[src/rtl/key_decoder.sv]
// PS/2 keyboard receiver and scan-code decoder that maps make/break codes onto
// per-player 5-button held state. Define PS2_PARITY_CHECK_EN to reject odd-parity failures.

module ps2_filter #(
  parameter int FILTER_LEN = 8
) (
  input  logic clk,
  input  logic rst,
  input  logic din,
  output logic dout
);
  localparam int CW = $clog2(FILTER_LEN + 1);

  logic          sync1_q, sync2_q;
  logic          filt_q, filt_d;
  logic [CW-1:0] cnt_q, cnt_d;

  // The output follows the synchronised line only after FILTER_LEN cycles of disagreement.
  always_comb begin
    filt_d = filt_q;
    cnt_d  = '0;
    if (sync2_q != filt_q) begin
      if (cnt_q == CW'(FILTER_LEN - 1)) filt_d = sync2_q;
      else                              cnt_d  = cnt_q + 1'b1;
    end
  end

  always_ff @(posedge clk) begin
    if (rst) begin
      sync1_q <= 1'b1;
      sync2_q <= 1'b1;
      filt_q  <= 1'b1;
      cnt_q   <= '0;
    end else begin
      sync1_q <= din;
      sync2_q <= sync1_q;
      filt_q  <= filt_d;
      cnt_q   <= cnt_d;
    end
  end

  assign dout = filt_q;
endmodule

module key_decoder #(
  parameter int                          NUM_PLAYERS    = 2,
  parameter logic [NUM_PLAYERS*40-1:0]   KEYMAP         = 80'h5A_4B_3B_42_43_29_23_1C_1B_1D,
  parameter int                          FILTER_LEN     = 8,
  parameter int                          TIMEOUT_CYCLES = 100000
) (
  input  logic                       clk_50m,
  input  logic                       rst,
  input  logic                       kclk,
  input  logic                       kdata,
  output logic [NUM_PLAYERS*5-1:0]   player_btns,
  output logic                       key_valid,
  output logic [7:0]                 key_code,
  output logic                       key_break,
  output logic                       frame_err
);
  localparam int NB = NUM_PLAYERS * 5;
  localparam int TW = $clog2(TIMEOUT_CYCLES + 1);

  typedef enum logic [1:0] {S_IDLE, S_DATA, S_PARITY, S_STOP} state_t;

  logic kclk_f, kdata_f, fall;
  logic kclk_prev_q;

  state_t         state_q, state_d;
  logic [7:0]     shift_q, shift_d;
  logic [2:0]     bit_cnt_q, bit_cnt_d;
  logic [TW-1:0]  tmo_q, tmo_d;
  logic           byte_vld_q, byte_vld_d;
  logic [7:0]     byte_q, byte_d;
  logic           frame_err_q, frame_err_d;
  logic           stop_ok;
`ifdef PS2_PARITY_CHECK_EN
  logic           par_ok_q, par_ok_d;
`endif

  logic           break_pend_q, break_pend_d;
  logic           ext_pend_q, ext_pend_d;
  logic [NB-1:0]  btns_q, btns_d;
  logic           key_valid_q, key_valid_d;
  logic [7:0]     key_code_q, key_code_d;
  logic           key_break_q, key_break_d;

  ps2_filter #(.FILTER_LEN(FILTER_LEN)) u_clk_filt (
    .clk(clk_50m), .rst(rst), .din(kclk), .dout(kclk_f));
  ps2_filter #(.FILTER_LEN(FILTER_LEN)) u_dat_filt (
    .clk(clk_50m), .rst(rst), .din(kdata), .dout(kdata_f));

  assign fall = kclk_prev_q & ~kclk_f;

  // Receive FSM: a completed byte leaves here one cycle after the stop-bit edge.
  always_comb begin
    state_d     = state_q;
    shift_d     = shift_q;
    bit_cnt_d   = bit_cnt_q;
    byte_vld_d  = 1'b0;
    byte_d      = byte_q;
    frame_err_d = 1'b0;
    stop_ok     = 1'b0;
    tmo_d       = (state_q == S_IDLE || fall) ? '0 : tmo_q + 1'b1;
`ifdef PS2_PARITY_CHECK_EN
    par_ok_d    = par_ok_q;
`endif
    if (state_q != S_IDLE && !fall && tmo_q == TW'(TIMEOUT_CYCLES - 1)) begin
      state_d     = S_IDLE;
      frame_err_d = 1'b1;
      tmo_d       = '0;
    end else if (fall) begin
      case (state_q)
        S_IDLE: begin
          if (!kdata_f) begin
            state_d   = S_DATA;
            bit_cnt_d = '0;
          end else begin
            frame_err_d = 1'b1;
          end
        end
        S_DATA: begin
          shift_d   = {kdata_f, shift_q[7:1]};
          bit_cnt_d = bit_cnt_q + 1'b1;
          if (bit_cnt_q == 3'd7) state_d = S_PARITY;
        end
        S_PARITY: begin
`ifdef PS2_PARITY_CHECK_EN
          par_ok_d = ^{shift_q, kdata_f};
`endif
          state_d = S_STOP;
        end
        default: begin
          state_d = S_IDLE;
`ifdef PS2_PARITY_CHECK_EN
          stop_ok = kdata_f & par_ok_q;
`else
          stop_ok = kdata_f;
`endif
          if (stop_ok) begin
            byte_vld_d = 1'b1;
            byte_d     = shift_q;
          end else begin
            frame_err_d = 1'b1;
          end
        end
      endcase
    end
  end

  // Decoder stage: prefixes only arm flags, every other byte is reported.
  always_comb begin
    break_pend_d = break_pend_q;
    ext_pend_d   = ext_pend_q;
    btns_d       = btns_q;
    key_valid_d  = 1'b0;
    key_code_d   = key_code_q;
    key_break_d  = key_break_q;
    if (byte_vld_q) begin
      if (byte_q == 8'hF0) begin
        break_pend_d = 1'b1;
      end else if (byte_q == 8'hE0) begin
        ext_pend_d = 1'b1;
      end else begin
        key_valid_d  = 1'b1;
        key_code_d   = byte_q;
        key_break_d  = break_pend_q;
        break_pend_d = 1'b0;
        ext_pend_d   = 1'b0;
        if (!ext_pend_q) begin
          for (int i = 0; i < NB; i++)
            if (KEYMAP[i*8 +: 8] == byte_q) btns_d[i] = ~break_pend_q;
        end
      end
    end
  end

  always_ff @(posedge clk_50m) begin
    if (rst) begin
      kclk_prev_q  <= 1'b1;
      state_q      <= S_IDLE;
      shift_q      <= '0;
      bit_cnt_q    <= '0;
      tmo_q        <= '0;
      byte_vld_q   <= 1'b0;
      byte_q       <= '0;
      frame_err_q  <= 1'b0;
`ifdef PS2_PARITY_CHECK_EN
      par_ok_q     <= 1'b0;
`endif
      break_pend_q <= 1'b0;
      ext_pend_q   <= 1'b0;
      btns_q       <= '0;
      key_valid_q  <= 1'b0;
      key_code_q   <= '0;
      key_break_q  <= 1'b0;
    end else begin
      kclk_prev_q  <= kclk_f;
      state_q      <= state_d;
      shift_q      <= shift_d;
      bit_cnt_q    <= bit_cnt_d;
      tmo_q        <= tmo_d;
      byte_vld_q   <= byte_vld_d;
      byte_q       <= byte_d;
      frame_err_q  <= frame_err_d;
`ifdef PS2_PARITY_CHECK_EN
      par_ok_q     <= par_ok_d;
`endif
      break_pend_q <= break_pend_d;
      ext_pend_q   <= ext_pend_d;
      btns_q       <= btns_d;
      key_valid_q  <= key_valid_d;
      key_code_q   <= key_code_d;
      key_break_q  <= key_break_d;
    end
  end

  assign player_btns = btns_q;
  assign key_valid   = key_valid_q;
  assign key_code    = key_code_q;
  assign key_break   = key_break_q;
  assign frame_err   = frame_err_q;
endmodule

[config.mk]
export PLATFORM = asap7
export DESIGN_NAME = key_decoder
export DESIGN_NICKNAME = d
export VERILOG_FILES = /design/src/rtl/key_decoder.sv
export SDC_FILE = /design/constraint.sdc
export NUM_CORES = 1
export LEC_CHECK = 0
export BUFFER_PORTS_ARGS = -buffer_cell BUFx2_ASAP7_75t_R
export CORE_MARGIN = 3
export CORE_UTILIZATION = 55
export CORNER = TC
export CTS_BUF_LIST = BUFx4_ASAP7_75t_R BUFx8_ASAP7_75t_R
export DETAILED_ROUTE_END_ITERATION = 8
export GPL_ROUTABILITY_DRIVEN = 0
export GPL_TIMING_DRIVEN = 0
export PLACE_DENSITY = 0.75
export SKIP_CTS_REPAIR_TIMING = 1
export SYNTH_ARGS = -nofsm -noshare
export SYNTH_HDL_FRONTEND = slang
export SYNTH_HIERARCHICAL = 1
export SYNTH_MINIMUM_KEEP_SIZE = 0
export SYNTH_SLANG_ARGS = --single-unit
[constraint.sdc]
# times in ps, capacitances in fF
create_clock -name clk_50m -period 395 [get_ports clk_50m]
set_input_delay 19.75 -clock clk_50m [delete_from_list [all_inputs] [get_ports clk_50m]]
set_output_delay 19.75 -clock clk_50m [all_outputs]
set_load 2 [all_outputs]
## After elaboration in Yosys (flattened, before gate mapping)

Index checks and enable logic that the tools add are counted.

| word-level totals | value |
|---|---|
| flip-flop bits (word level) | 77 |
| input port bits | 4 |
| output and inout bits | 21 |
| logic and storage cells | 118 |

| cells by class | value |
|---|---|
| add/sub/neg operators | 4 |
| equality and inequality tests | 23 |
| muxes and demuxes | 14 |
| bitwise logic cells | 12 |
| reduce and logical (&&, ||, !) cells | 34 |

Operator list:

| operator | count |
|---|---|
| $reduce_and A5 Y1 | 10 |
| $eq A7 B8 Y1 const A | 4 |
| $eq A5 B8 Y1 const A | 3 |
| $eq A6 B8 Y1 const A | 3 |
| $add A17 B1 Y17 const B | 1 |
| $eq A17 B17 Y1 const B | 1 |
| $eq A8 B8 Y1 const B | 2 |
| $reduce_or A3 Y1 | 5 |
| $not A1 Y1 | 11 |
| $reduce_and A3 Y1 | 3 |
| $add A4 B1 Y4 const B | 2 |
| $eq A4 B3 Y1 const B | 2 |
| $mux W1 | 8 |
| $reduce_and A2 Y1 | 4 |
| $reduce_and A4 Y1 | 2 |
| $ne A2 B2 Y1 const B | 3 |
| $pmux W2 S3 | 1 |
| $pmux W3 S2 | 1 |
| $reduce_or A6 Y1 | 1 |
| $mux W2 | 2 |
| $reduce_bool A2 Y1 | 2 |
| $reduce_or A2 Y1 | 2 |
| $add A3 B1 Y3 const B | 1 |
| $eq A3 B3 Y1 const B | 1 |
| 10 further kinds | 12 |

## Logic depth before layout (Yosys ltp)

Gate-level depths: netlist (run 1).

| depth | value |
|---|---|
| word-level depth | 7 |
| mapped depth | 7 |

## Hierarchy

The synthesis (run 1) kept the hierarchy.

By module, submodules not included:

| module | times used | cells each | area an instance (µm²) |
|---|---|---|---|
| key_decoder | 1 | 320 | 40.984 |
| ps2_filter | 2 | 25 | 3.660 |

## Least setup slack after synthesis (run 1)

No wires, ideal clock.

| path | value |
|---|---|
| path kind | register to register |
| from | register tmo_q[0] |
| to | register tmo_q[15] |
| setup time | 15.0 ps |
| arrival time | 306.7 ps |
| path slack | 73.3 ps |
| stages on the path, launching flop included | 7 |
| path through | DFFHQNx1 OR5x1 OR4x1 BUFx6f OR5x1 XOR2x2 AND2x4 |

| between the ends | value |
|---|---|
| word-level cells in the longest chain between the ends | 3 |
| elaborated cells on any way between the ends | 4 |

Ends and longest elaborated chain:

| element | RTL line | text |
|---|---|---|
| from (decl) | 72 | `logic [TW-1:0] tmo_q, tmo_d;` |
| from (signal assigned) | 202 | `tmo_q <= tmo_d;` |
| branches (longest 3 deep; another with $add A17 B1 Y17) | -- |  |

Parallel ways; which one is timed is not known.
A chain may end at the register's enable or synchronous reset.

## Worst setup path after layout (run 1)

Ends and elaborated chain as after synthesis.

==> results.sh, run 1 <==
export IMPL_grt_setup_unrepaired="false"
export IMPL_crit_family="simple AND/OR/NAND/NOR gates"
export IMPL_numClockSinks=77
export IMPL_n_fill_cell=441
export IMPL_dr_pass1_iters=2
export IMPL_antenna_diode_count=0
export IMPL_syn_area_sq_um=48.3
export IMPL_h_tree_depth=3
export IMPL_wl_um=780
export IMPL_p_comb_share_pct=2.0
export IMPL_drtIter0Drc=87
export IMPL_fin_area_sq_um=53.8
export IMPL_cp_slowest_cell="DFFHQNx1"
export IMPL_multi_input_area_sq_um=22.1
export IMPL_synth_nets=374
export IMPL_synthDistinctLibCells=26
export IMPL_period_share_pct=85.8
export IMPL_ant_nets=0
export IMPL_coreArea_sq_um=83.2
export IMPL_worstPathMaxFanout=8
export IMPL_cp_num_buf_inv=1
export IMPL_criticalPathCategory="flop to flop"
export IMPL_worstPathArrival_ps=390
export IMPL_endpoint_kind="flop"
export IMPL_area_growth_pct=11.5
export IMPL_grt_max_degree=13
export IMPL_die_y_um=15.4
export IMPL_grt_overflow=0
export IMPL_cts_buffers=9
export IMPL_maxCapViolations=0
export IMPL_final_cell_mix="77 x DFFHQNx1, 56 x INVx1, 47 x BUFx2, 41 x NAND2x1, 32 x OA211x2"
export IMPL_reg2reg_from="tmo_q[0]"
export IMPL_boundaryPins=25
export IMPL_slew_headroom_pct=78.7
export IMPL_die_area_sq_um=236
export IMPL_route_detailed_drc=0
export IMPL_synth_cells=370
export IMPL_ff_latch_area_sq_um=22.5
export IMPL_clk_path_buf_depth=2
export IMPL_final_hold_viol_count=0
export IMPL_ys_warn_count=34
export IMPL_worstHoldPathCells=3
export IMPL_status="finished clean"
export IMPL_synthTopCellsByArea="DFFHQNx1 46%, OA211x2 7.7%, NAND2x1 7.4%"
export IMPL_cts_tree="done"
export IMPL_vdd_drop_max_mv=2.02
export IMPL_worstPathRequired_ps=446
export IMPL_p_sw_share_pct=22.2
export IMPL_rows=33
export IMPL_busiest_layer="M2"
export IMPL_net_switching_power_mw=0.0809
export IMPL_grt_use_m3_pct=7.65
export IMPL_fin_crit_ps=339
export IMPL_seq_area_frac_synth_pct=46.5
export IMPL_p_seq_share_pct=63.4
export IMPL_drive_gt1_share_pct=31.0
export IMPL_path_common_cell="OR5x1"
export IMPL_hold_start="rst"
export IMPL_min_to="u_clk_filt/dout"
export IMPL_cp_cell_sequence="OR5x1 > OR4x1 > BUFx6f > OR5x1 > XOR2x2 > AND2x4"
export IMPL_start_kind="flop"
export IMPL_power_leakage_nw=51.4
export IMPL_worstRegToRegCells=6
export IMPL_finalSetupViolCount=0
export IMPL_slew_viol_final=0
export IMPL_clock_fmax_ghz=2.95
export IMPL_power_density_nw_per_um2=6750
export IMPL_use_m4_pct=1.25
export IMPL_hold_path_class="input port to flop"
export IMPL_r2r_end="tmo_q[15]"
export IMPL_m2_usage_pct=10.3
export IMPL_portBuffers=24
export IMPL_routed_via_density=6.39
export IMPL_ys_seq_elements=77
export IMPL_syn_avg_cell_area_sq_um=0.131
export IMPL_cts_root_buf="BUFx4"
export IMPL_grt_use_total_pct=4.24
export IMPL_clk_transition_reported_paths_ps=23
export IMPL_grt_pass1_wl_mm=1.33
export IMPL_clockPowerShare_pct=34.7
export IMPL_place_hpwl_um=586
export IMPL_die_x_um=15.4
export IMPL_nets=416
export IMPL_start_util_pct=58.0
export IMPL_clkLatencyLatePin_ps=63
export IMPL_finClkSkew_ps=4.51
export IMPL_slowest_delay_ps=70
export IMPL_dr_total_vias=3080
export IMPL_tns_ps=0
export IMPL_synth_top_area_share_pct=46.5
export IMPL_worstMarginPinSlew_ps=68.2
export IMPL_p_int_mw=0.283
export IMPL_grt_pass1_vias=2924
export IMPL_yosysTopAreaCell="DFFHQNx1"
export IMPL_final_common_cell="DFFHQNx1"
export IMPL_r2r_slack_ps=56
export IMPL_placed_area_sq_um=52.0
export IMPL_wl_per_cell_um=1.62
[synth_stat cells (all sizes together)]
library cell  number
DFFHQN            77
OA211             32
XOR2               7
NOR2              10
XNOR2              2
INV               56
OA21               5
OR3               27
OAI21             13
NAND2             41
OR5                6
AOI21              2
AND5               2
AND3              32
BUF               17
OR4               13
AO21               7
AOI221             1
AND4               2
AND2              10
NOR3               1
OR2                7
[worst reg2reg max path, delay by kind of cell (launching register included)]
kind	cells	stage delay, ps
and+or+nand+nor	4	193
xor gates and xnor gates	1	42
buffers and inverters	1	23
DFF	1	70
[power by group through the flow]
stage	combinational, mW	sequential [mW]	clock [mW]
finish	0.00712	0.230	0.126
detailed placement	0.00604	0.240	0
CTS	0.00605	0.230	0.128
global route	0.00760	0.230	0.136
floorplan	0.00449	0.240	0
global placement	0.00598	0.240	0
[final cells by class]
cell class                      count  share of cell area, %
Inverter                           56                   4.55
Clock inverter                      5                  0.623
Timing Repair Buffer               31                   4.20
Clock buffer                       10                   1.90
Sequential cell                    77                   41.7
Buffer                             17                   2.44
Multi-Input combinational cell    220                   41.0
Tap cell                           66                   3.57
[how the worst max path moves through the flow]
stage,start,slack [ps],cells past startpoint,endpoint
final,tmo_q[0],56,6,tmo_q[15]
after global routing,tmo_q[0],45,6,tmo_q[15]
after CTS,tmo_q[0],58,6,tmo_q[15]
after detailed placement,tmo_q[0],62,6,tmo_q[15]
after global placement,tmo_q[0],62,6,tmo_q[15]
after floorplan,tmo_q[0],73,6,tmo_q[15]
[cells by family after synthesis]
family	synth area share (%)
AOI/OAI and AO/OA	14.2
xor gates and xnor gates	2.99
buffers and inverters	7.79
and+or+nand+nor	28.6
DFF	46.5
[flip-flops by register name (all words and copies together), names as in the netlist, 2 cells and up]
name,flops
bit_cnt_q,3
byte_q,8
key_code,8
player_btns,10
shift_q,8
state_q,2
tmo_q,17
u_clk_filt/cnt_q,4
u_dat_filt/cnt_q,4
[through the flow]
stage	instances	total power [mW]	util (%)	hold WS [ps]	setup WS (ps)
after floorplan	370	0.245	-	27.6	73.3
after global placement	460	0.246	62.4	46.3	62.2
after detailed placement	460	0.246	62.4	46.6	61.8
after CTS	475	0.364	64.1	-24.1	58.5
after global routing	482	0.374	64.7	0.659	45.4
final	482	0.363	64.7	2.99	56.0
[metal layers]
layer / routed length, um / share of wire, %
M2: 356 / 46
M3: 354 / 45
M4: 46 / 5.9
M5: 23 / 2.9
M6: 0 / 0
M7: 0 / 0
Note: power is estimated with default switching activity, not from simulation.
==> run 2, diff against run 1 <==
--- a/config.mk
+++ b/config.mk
@@ -13,6 +13,7 @@
 export DETAILED_ROUTE_END_ITERATION = 8
 export GPL_ROUTABILITY_DRIVEN = 0
 export GPL_TIMING_DRIVEN = 0
+export HOLD_SLACK_MARGIN = 15.0
 export PLACE_DENSITY = 0.75
 export SKIP_CTS_REPAIR_TIMING = 1
 export SYNTH_ARGS = -nofsm -noshare
==> results.sh, run 2 (synthesis gave the netlist of run 1 again) <==
export IMPL_status="finished clean"
export IMPL_final_common_cell="DFFHQNx1"
export IMPL_wl_per_cell_um=1.62
export IMPL_wl_m3_um=358
export IMPL_wl_um=786
export IMPL_wl_m4_um=46
export IMPL_area_growth_pct=11.8
export IMPL_die_area_sq_um=236
export IMPL_antenna_diode_count=0
export IMPL_worstPathMaxFanout=8
export IMPL_cp_startpoint="tmo_q[0]"
export IMPL_grt_overflow=0
export IMPL_use_m4_pct=1.25
export IMPL_m2_usage_pct=10.3
export IMPL_dr_pass1_iters=2
export IMPL_worstPathArrival_ps=390
export IMPL_die_x_um=15.4
export IMPL_finalSetupViolCount=0
export IMPL_cts_buffers=9
export IMPL_drive_gt1_share_pct=31.3
export IMPL_grt_pass1_vias=2924
export IMPL_routed_via_density=6.40
export IMPL_period_share_pct=85.9
export IMPL_r2r_end="tmo_q[15]"
export IMPL_criticalPathCategory="flop to flop"
export IMPL_numClockSinks=77
export IMPL_grt_use_total_pct=4.24
export IMPL_grt_setup_unrepaired="false"
export IMPL_finClkSkew_ps=4.62
export IMPL_clk_path_buf_depth=2
export IMPL_route_detailed_drc=0
export IMPL_final_cell_mix="77 x DFFHQNx1, 56 x INVx1, 49 x BUFx2, 41 x NAND2x1, 32 x OA211x2"
export IMPL_place_hpwl_um=586
export IMPL_start_util_pct=58.0
export IMPL_slew_viol_final=0
export IMPL_clk_transition_reported_paths_ps=24
export IMPL_dr_total_vias=3100
export IMPL_worstPathRequired_ps=446
export IMPL_endpoint_kind="flop"
export IMPL_top_register="tmo_q"
export IMPL_largest_reg_flops=17
export IMPL_wl_m2_um=358
export IMPL_grt_pass1_wl_mm=1.33
export IMPL_hold_path_class="input port to flop"
export IMPL_start_kind="flop"
export IMPL_final_hold_viol_count=0
export IMPL_worstMarginPinSlew_ps=67.4
export IMPL_busiest_layer="M2"
export IMPL_reg2reg_from="tmo_q[0]"
export IMPL_nets=418
export IMPL_clock_fmax_ghz=2.95
export IMPL_slew_headroom_pct=78.9
export IMPL_fin_cells=484
export IMPL_h_tree_depth=3
export IMPL_grt_max_degree=13
export IMPL_portBuffers=24
export IMPL_n_fill_cell=441
export IMPL_power_leakage_nw=51.5
export IMPL_worstRegToRegCells=6
export IMPL_maxCapViolations=0
export IMPL_rows=33
export IMPL_boundaryPins=25
export IMPL_ant_nets=0
export IMPL_cts_tree="done"
export IMPL_clkLatencyLatePin_ps=63
export IMPL_r2r_slack_ps=56
export IMPL_die_y_um=15.4
export IMPL_tns_ps=0
export IMPL_grt_use_m3_pct=7.65
export IMPL_cts_root_buf="BUFx4"
export IMPL_ff_latch_area_sq_um=22.5
export IMPL_drtIter0Drc=94
export IMPL_dp_cells=460
export IMPL_fin_crit_ps=339
export IMPL_vdd_drop_max_mv=2.02
export IMPL_multi_input_area_sq_um=22.1
export IMPL_endpoint="tmo_q[15]"
export IMPL_power_density_nw_per_um2=6740
export IMPL_coreArea_sq_um=83.2
-- run 2: area by class of cell --
| type | instances | share of cell area, % |
|---|---|---|
| Tap cell | 66 | 3.56 |
| Timing Repair Buffer | 33 | 4.46 |
| Clock buffer | 10 | 1.89 |
| Buffer | 17 | 2.43 |
| Multi-Input combinational cell | 220 | 40.9 |
| Inverter | 56 | 4.54 |
| Sequential cell | 77 | 41.6 |
| Clock inverter | 5 | 0.621 |
-- run 2: power by group --
group          internal, mW  switching, mW
sequential            0.230       0.000564
combinational       0.00350        0.00395
clock                0.0496         0.0764
-- run 2: worst min-delay path by stage --
stage                from            endpoint  slack, ps  cells past startpoint
global route        kdata  u_dat_filt/sync1_q         25                      5
finish               kclk  u_clk_filt/sync1_q         28                      5
global placement     kclk  u_clk_filt/sync1_q         46                      2
detailed placement   kclk  u_clk_filt/sync1_q         47                      2
CTS                  kclk  u_clk_filt/sync1_q        -24                      2
floorplan             rst     u_clk_filt/dout         28                      1
-- run 2: worst max-delay path, cell delays in order (launching register included) --
cell and delay [ps]:
DFFHQNx1 70, OR5x1 65, OR4x1 47, BUFx6f 23, OR5x1 61, XOR2x2 42, AND2x4 18
-- run 2: stage by stage --
| step | power [mW] | area [sq um] | worst slack, ps | utilization (%) | hold slack [ps] |
|---|---|---|---|---|---|
| global route | 0.374 | 54.0 | 45.0 | 64.9 | 25.4 |
| global placement | 0.246 | 52.0 | 62.2 | 62.4 | 46.3 |
| detailed placement | 0.246 | 52.0 | 61.8 | 62.4 | 46.6 |
| finish | 0.364 | 54.0 | 55.9 | 64.9 | 28.0 |
| floorplan | 0.245 | 48.3 | 73.3 | - | 27.6 |
| CTS | 0.364 | 53.3 | 58.5 | 64.1 | -24.1 |
-- run 2: per-layer routing --
layer / share of wire (%) / vias to the layer above
M1: - / 1335
M2: 46 / 1616
M3: 46 / 125
M4: 5.9 / 24
M5: 2.8 / 0
M6: 0 / 0
M7: 0 / -
==> run 3, diff against run 2 <==
--- a/config.mk
+++ b/config.mk
@@ -6,7 +6,7 @@
 export NUM_CORES = 1
 export LEC_CHECK = 0
 export BUFFER_PORTS_ARGS = -buffer_cell BUFx2_ASAP7_75t_R
-export CORE_MARGIN = 3
+export CORE_MARGIN = 2
 export CORE_UTILIZATION = 55
 export CORNER = TC
 export CTS_BUF_LIST = BUFx4_ASAP7_75t_R BUFx8_ASAP7_75t_R
==> results.sh, run 3 (synthesis gave the netlist of run 1 again) <==
export IMPL_endpoint_kind="flop"
export IMPL_grt_overflow=0
export IMPL_finalSetupViolCount=0
export IMPL_worstPathMaxFanout=8
export IMPL_start_util_pct=56.7
export IMPL_p_int_mw=0.285
export IMPL_dr_pass1_iters=3
export IMPL_power_mw=0.372
export IMPL_criticalPathCategory="flop to flop"
export IMPL_worstPathRequired_ps=447
export IMPL_worstPathArrival_ps=389
export IMPL_reg2reg_from="tmo_q[0]"
export IMPL_clock_fmax_ghz=2.97
export IMPL_cts_buffers=9
export IMPL_cts_tree="done"
export IMPL_top_register="tmo_q"
export IMPL_period_share_pct=85.3
export IMPL_final_cell_mix="77 x DFFHQNx1, 56 x INVx1, 49 x BUFx2, 41 x NAND2x1, 32 x OA211x2"
export IMPL_area_growth_pct=12.2
export IMPL_p_sw_share_pct=23.3
export IMPL_grt_max_degree=14
export IMPL_numClockSinks=77
export IMPL_hold_start="kdata"
export IMPL_slew_headroom_pct=79.3
export IMPL_maxCapViolations=0
export IMPL_route_detailed_drc=0
export IMPL_cts_root_buf="BUFx4"
export IMPL_antenna_diode_count=0
export IMPL_power_leakage_nw=51.7
export IMPL_nets=418
export IMPL_min_to="u_dat_filt/sync1_q"
export IMPL_clkLatencyLatePin_ps=64
export IMPL_worstRegToRegCells=6
export IMPL_slew_viol_final=0
export IMPL_worstHoldPathCells=5
export IMPL_power_density_nw_per_um2=6860
export IMPL_die_x_um=13.4
export IMPL_h_tree_depth=3
export IMPL_grt_use_total_pct=5.22
export IMPL_grt_pass1_vias=2871
export IMPL_r2r_end="tmo_q[15]"
export IMPL_r2r_slack_ps=58
export IMPL_place_hpwl_um=544
export IMPL_boundaryPins=25
export IMPL_final_hold_viol_count=0
export IMPL_n_fill_cell=475
export IMPL_worstMarginPinSlew_ps=66.2
export IMPL_finClkSkew_ps=4.57
export IMPL_portBuffers=24
export IMPL_largest_reg_flops=17
export IMPL_hold_path_class="input port to flop"
export IMPL_drive_gt1_share_pct=31.5
export IMPL_wl_per_cell_um=1.54
export IMPL_die_y_um=13.4
export IMPL_final_common_cell="DFFHQNx1"
export IMPL_clockPowerShare_pct=36.0
export IMPL_rows=34
export IMPL_ant_nets=0
export IMPL_p_comb_share_pct=2.0
export IMPL_clk_path_buf_depth=2
export IMPL_grt_setup_unrepaired="false"
export IMPL_fin_area_sq_um=54.2
export IMPL_grt_pass1_wl_mm=1.26
export IMPL_coreArea_sq_um=85.3
export IMPL_whs_ps=26.8
export IMPL_placed_area_sq_um=52.0
export IMPL_net_switching_power_mw=0.0865
export IMPL_tns_ps=0
export IMPL_routed_via_density=6.53
export IMPL_p_seq_share_pct=62.0
export IMPL_status="finished clean"
export IMPL_clk_transition_reported_paths_ps=24
export IMPL_vdd_drop_max_mv=1.78
export IMPL_fin_crit_ps=337
export IMPL_die_area_sq_um=179
export IMPL_wl_um=751
export IMPL_drtIter0Drc=90
export IMPL_start_kind="flop"
export IMPL_dr_total_vias=3179
[run 3: changes by cell type in the layout (fill, tap and decap cells not counted)]
cell	before	now
INVx2	3	2
INVx3	1	2
INVx4	1	0
INVx5	0	2
[run 3: worst max path at each step]
stage / start / endpoint
6_report: tmo_q[0] / tmo_q[15]
2_1_floorplan: tmo_q[0] / tmo_q[15]
4_1_cts: tmo_q[0] / tmo_q[15]
3_5_place_dp: tmo_q[0] / tmo_q[15]
3_3_place_gp: tmo_q[0] / tmo_q[15]
5_1_grt: tmo_q[0] / tmo_q[15]
[run 3: critical path, cell delays in order, from the launching register on]
cell,delay [ps]
DFFHQNx1,70
OR5x1,64
OR4x1,47
BUFx6f,23
OR5x1,62
XOR2x2,42
AND2x4,18
[run 3: power by group through the flow]
stage                     Sequential (mW)  Combinational (mW)  Clock, mW
after floorplan                     0.240             0.00449          0
after CTS                           0.230             0.00604      0.136
after global placement              0.240             0.00599          0
final                               0.230             0.00748      0.134
after global routing                0.230             0.00794      0.143
after detailed placement            0.240             0.00602          0
[run 3: final cells by class]
type | count | area [sq um] | area share (%)
multi-input combinational | 220 | 22.1 | 40.8
tap | 68 | 1.98 | 3.66
inverter | 56 | 2.45 | 4.52
buffer | 17 | 1.31 | 2.42
clock inverter | 6 | 0.467 | 0.861
clock buffer | 10 | 1.02 | 1.88
sequential | 77 | 22.5 | 41.4
timing repair buffer | 33 | 2.41 | 4.44
[run 3: per-stage QoR]
step | instances | utilization (%) | worst slack, ps
floorplan | 370 | - | 73.3
global placement | 462 | 61.0 | 62.8
detailed placement | 462 | 61.0 | 61.5
CTS | 478 | 62.8 | 58.8
global route | 487 | 63.5 | 50.7
finish | 487 | 63.5 | 58.1
[run 3: layer usage]
metal  global-route usage, %  vias up  wire length [um]
M7                         0        -                 0
M6                         0        0                 0
M5                      1.99        0                18
M4                      1.43       25                51
M3                      9.66      132               345
M2                      12.4     1686               336
M1                         -     1336                 -
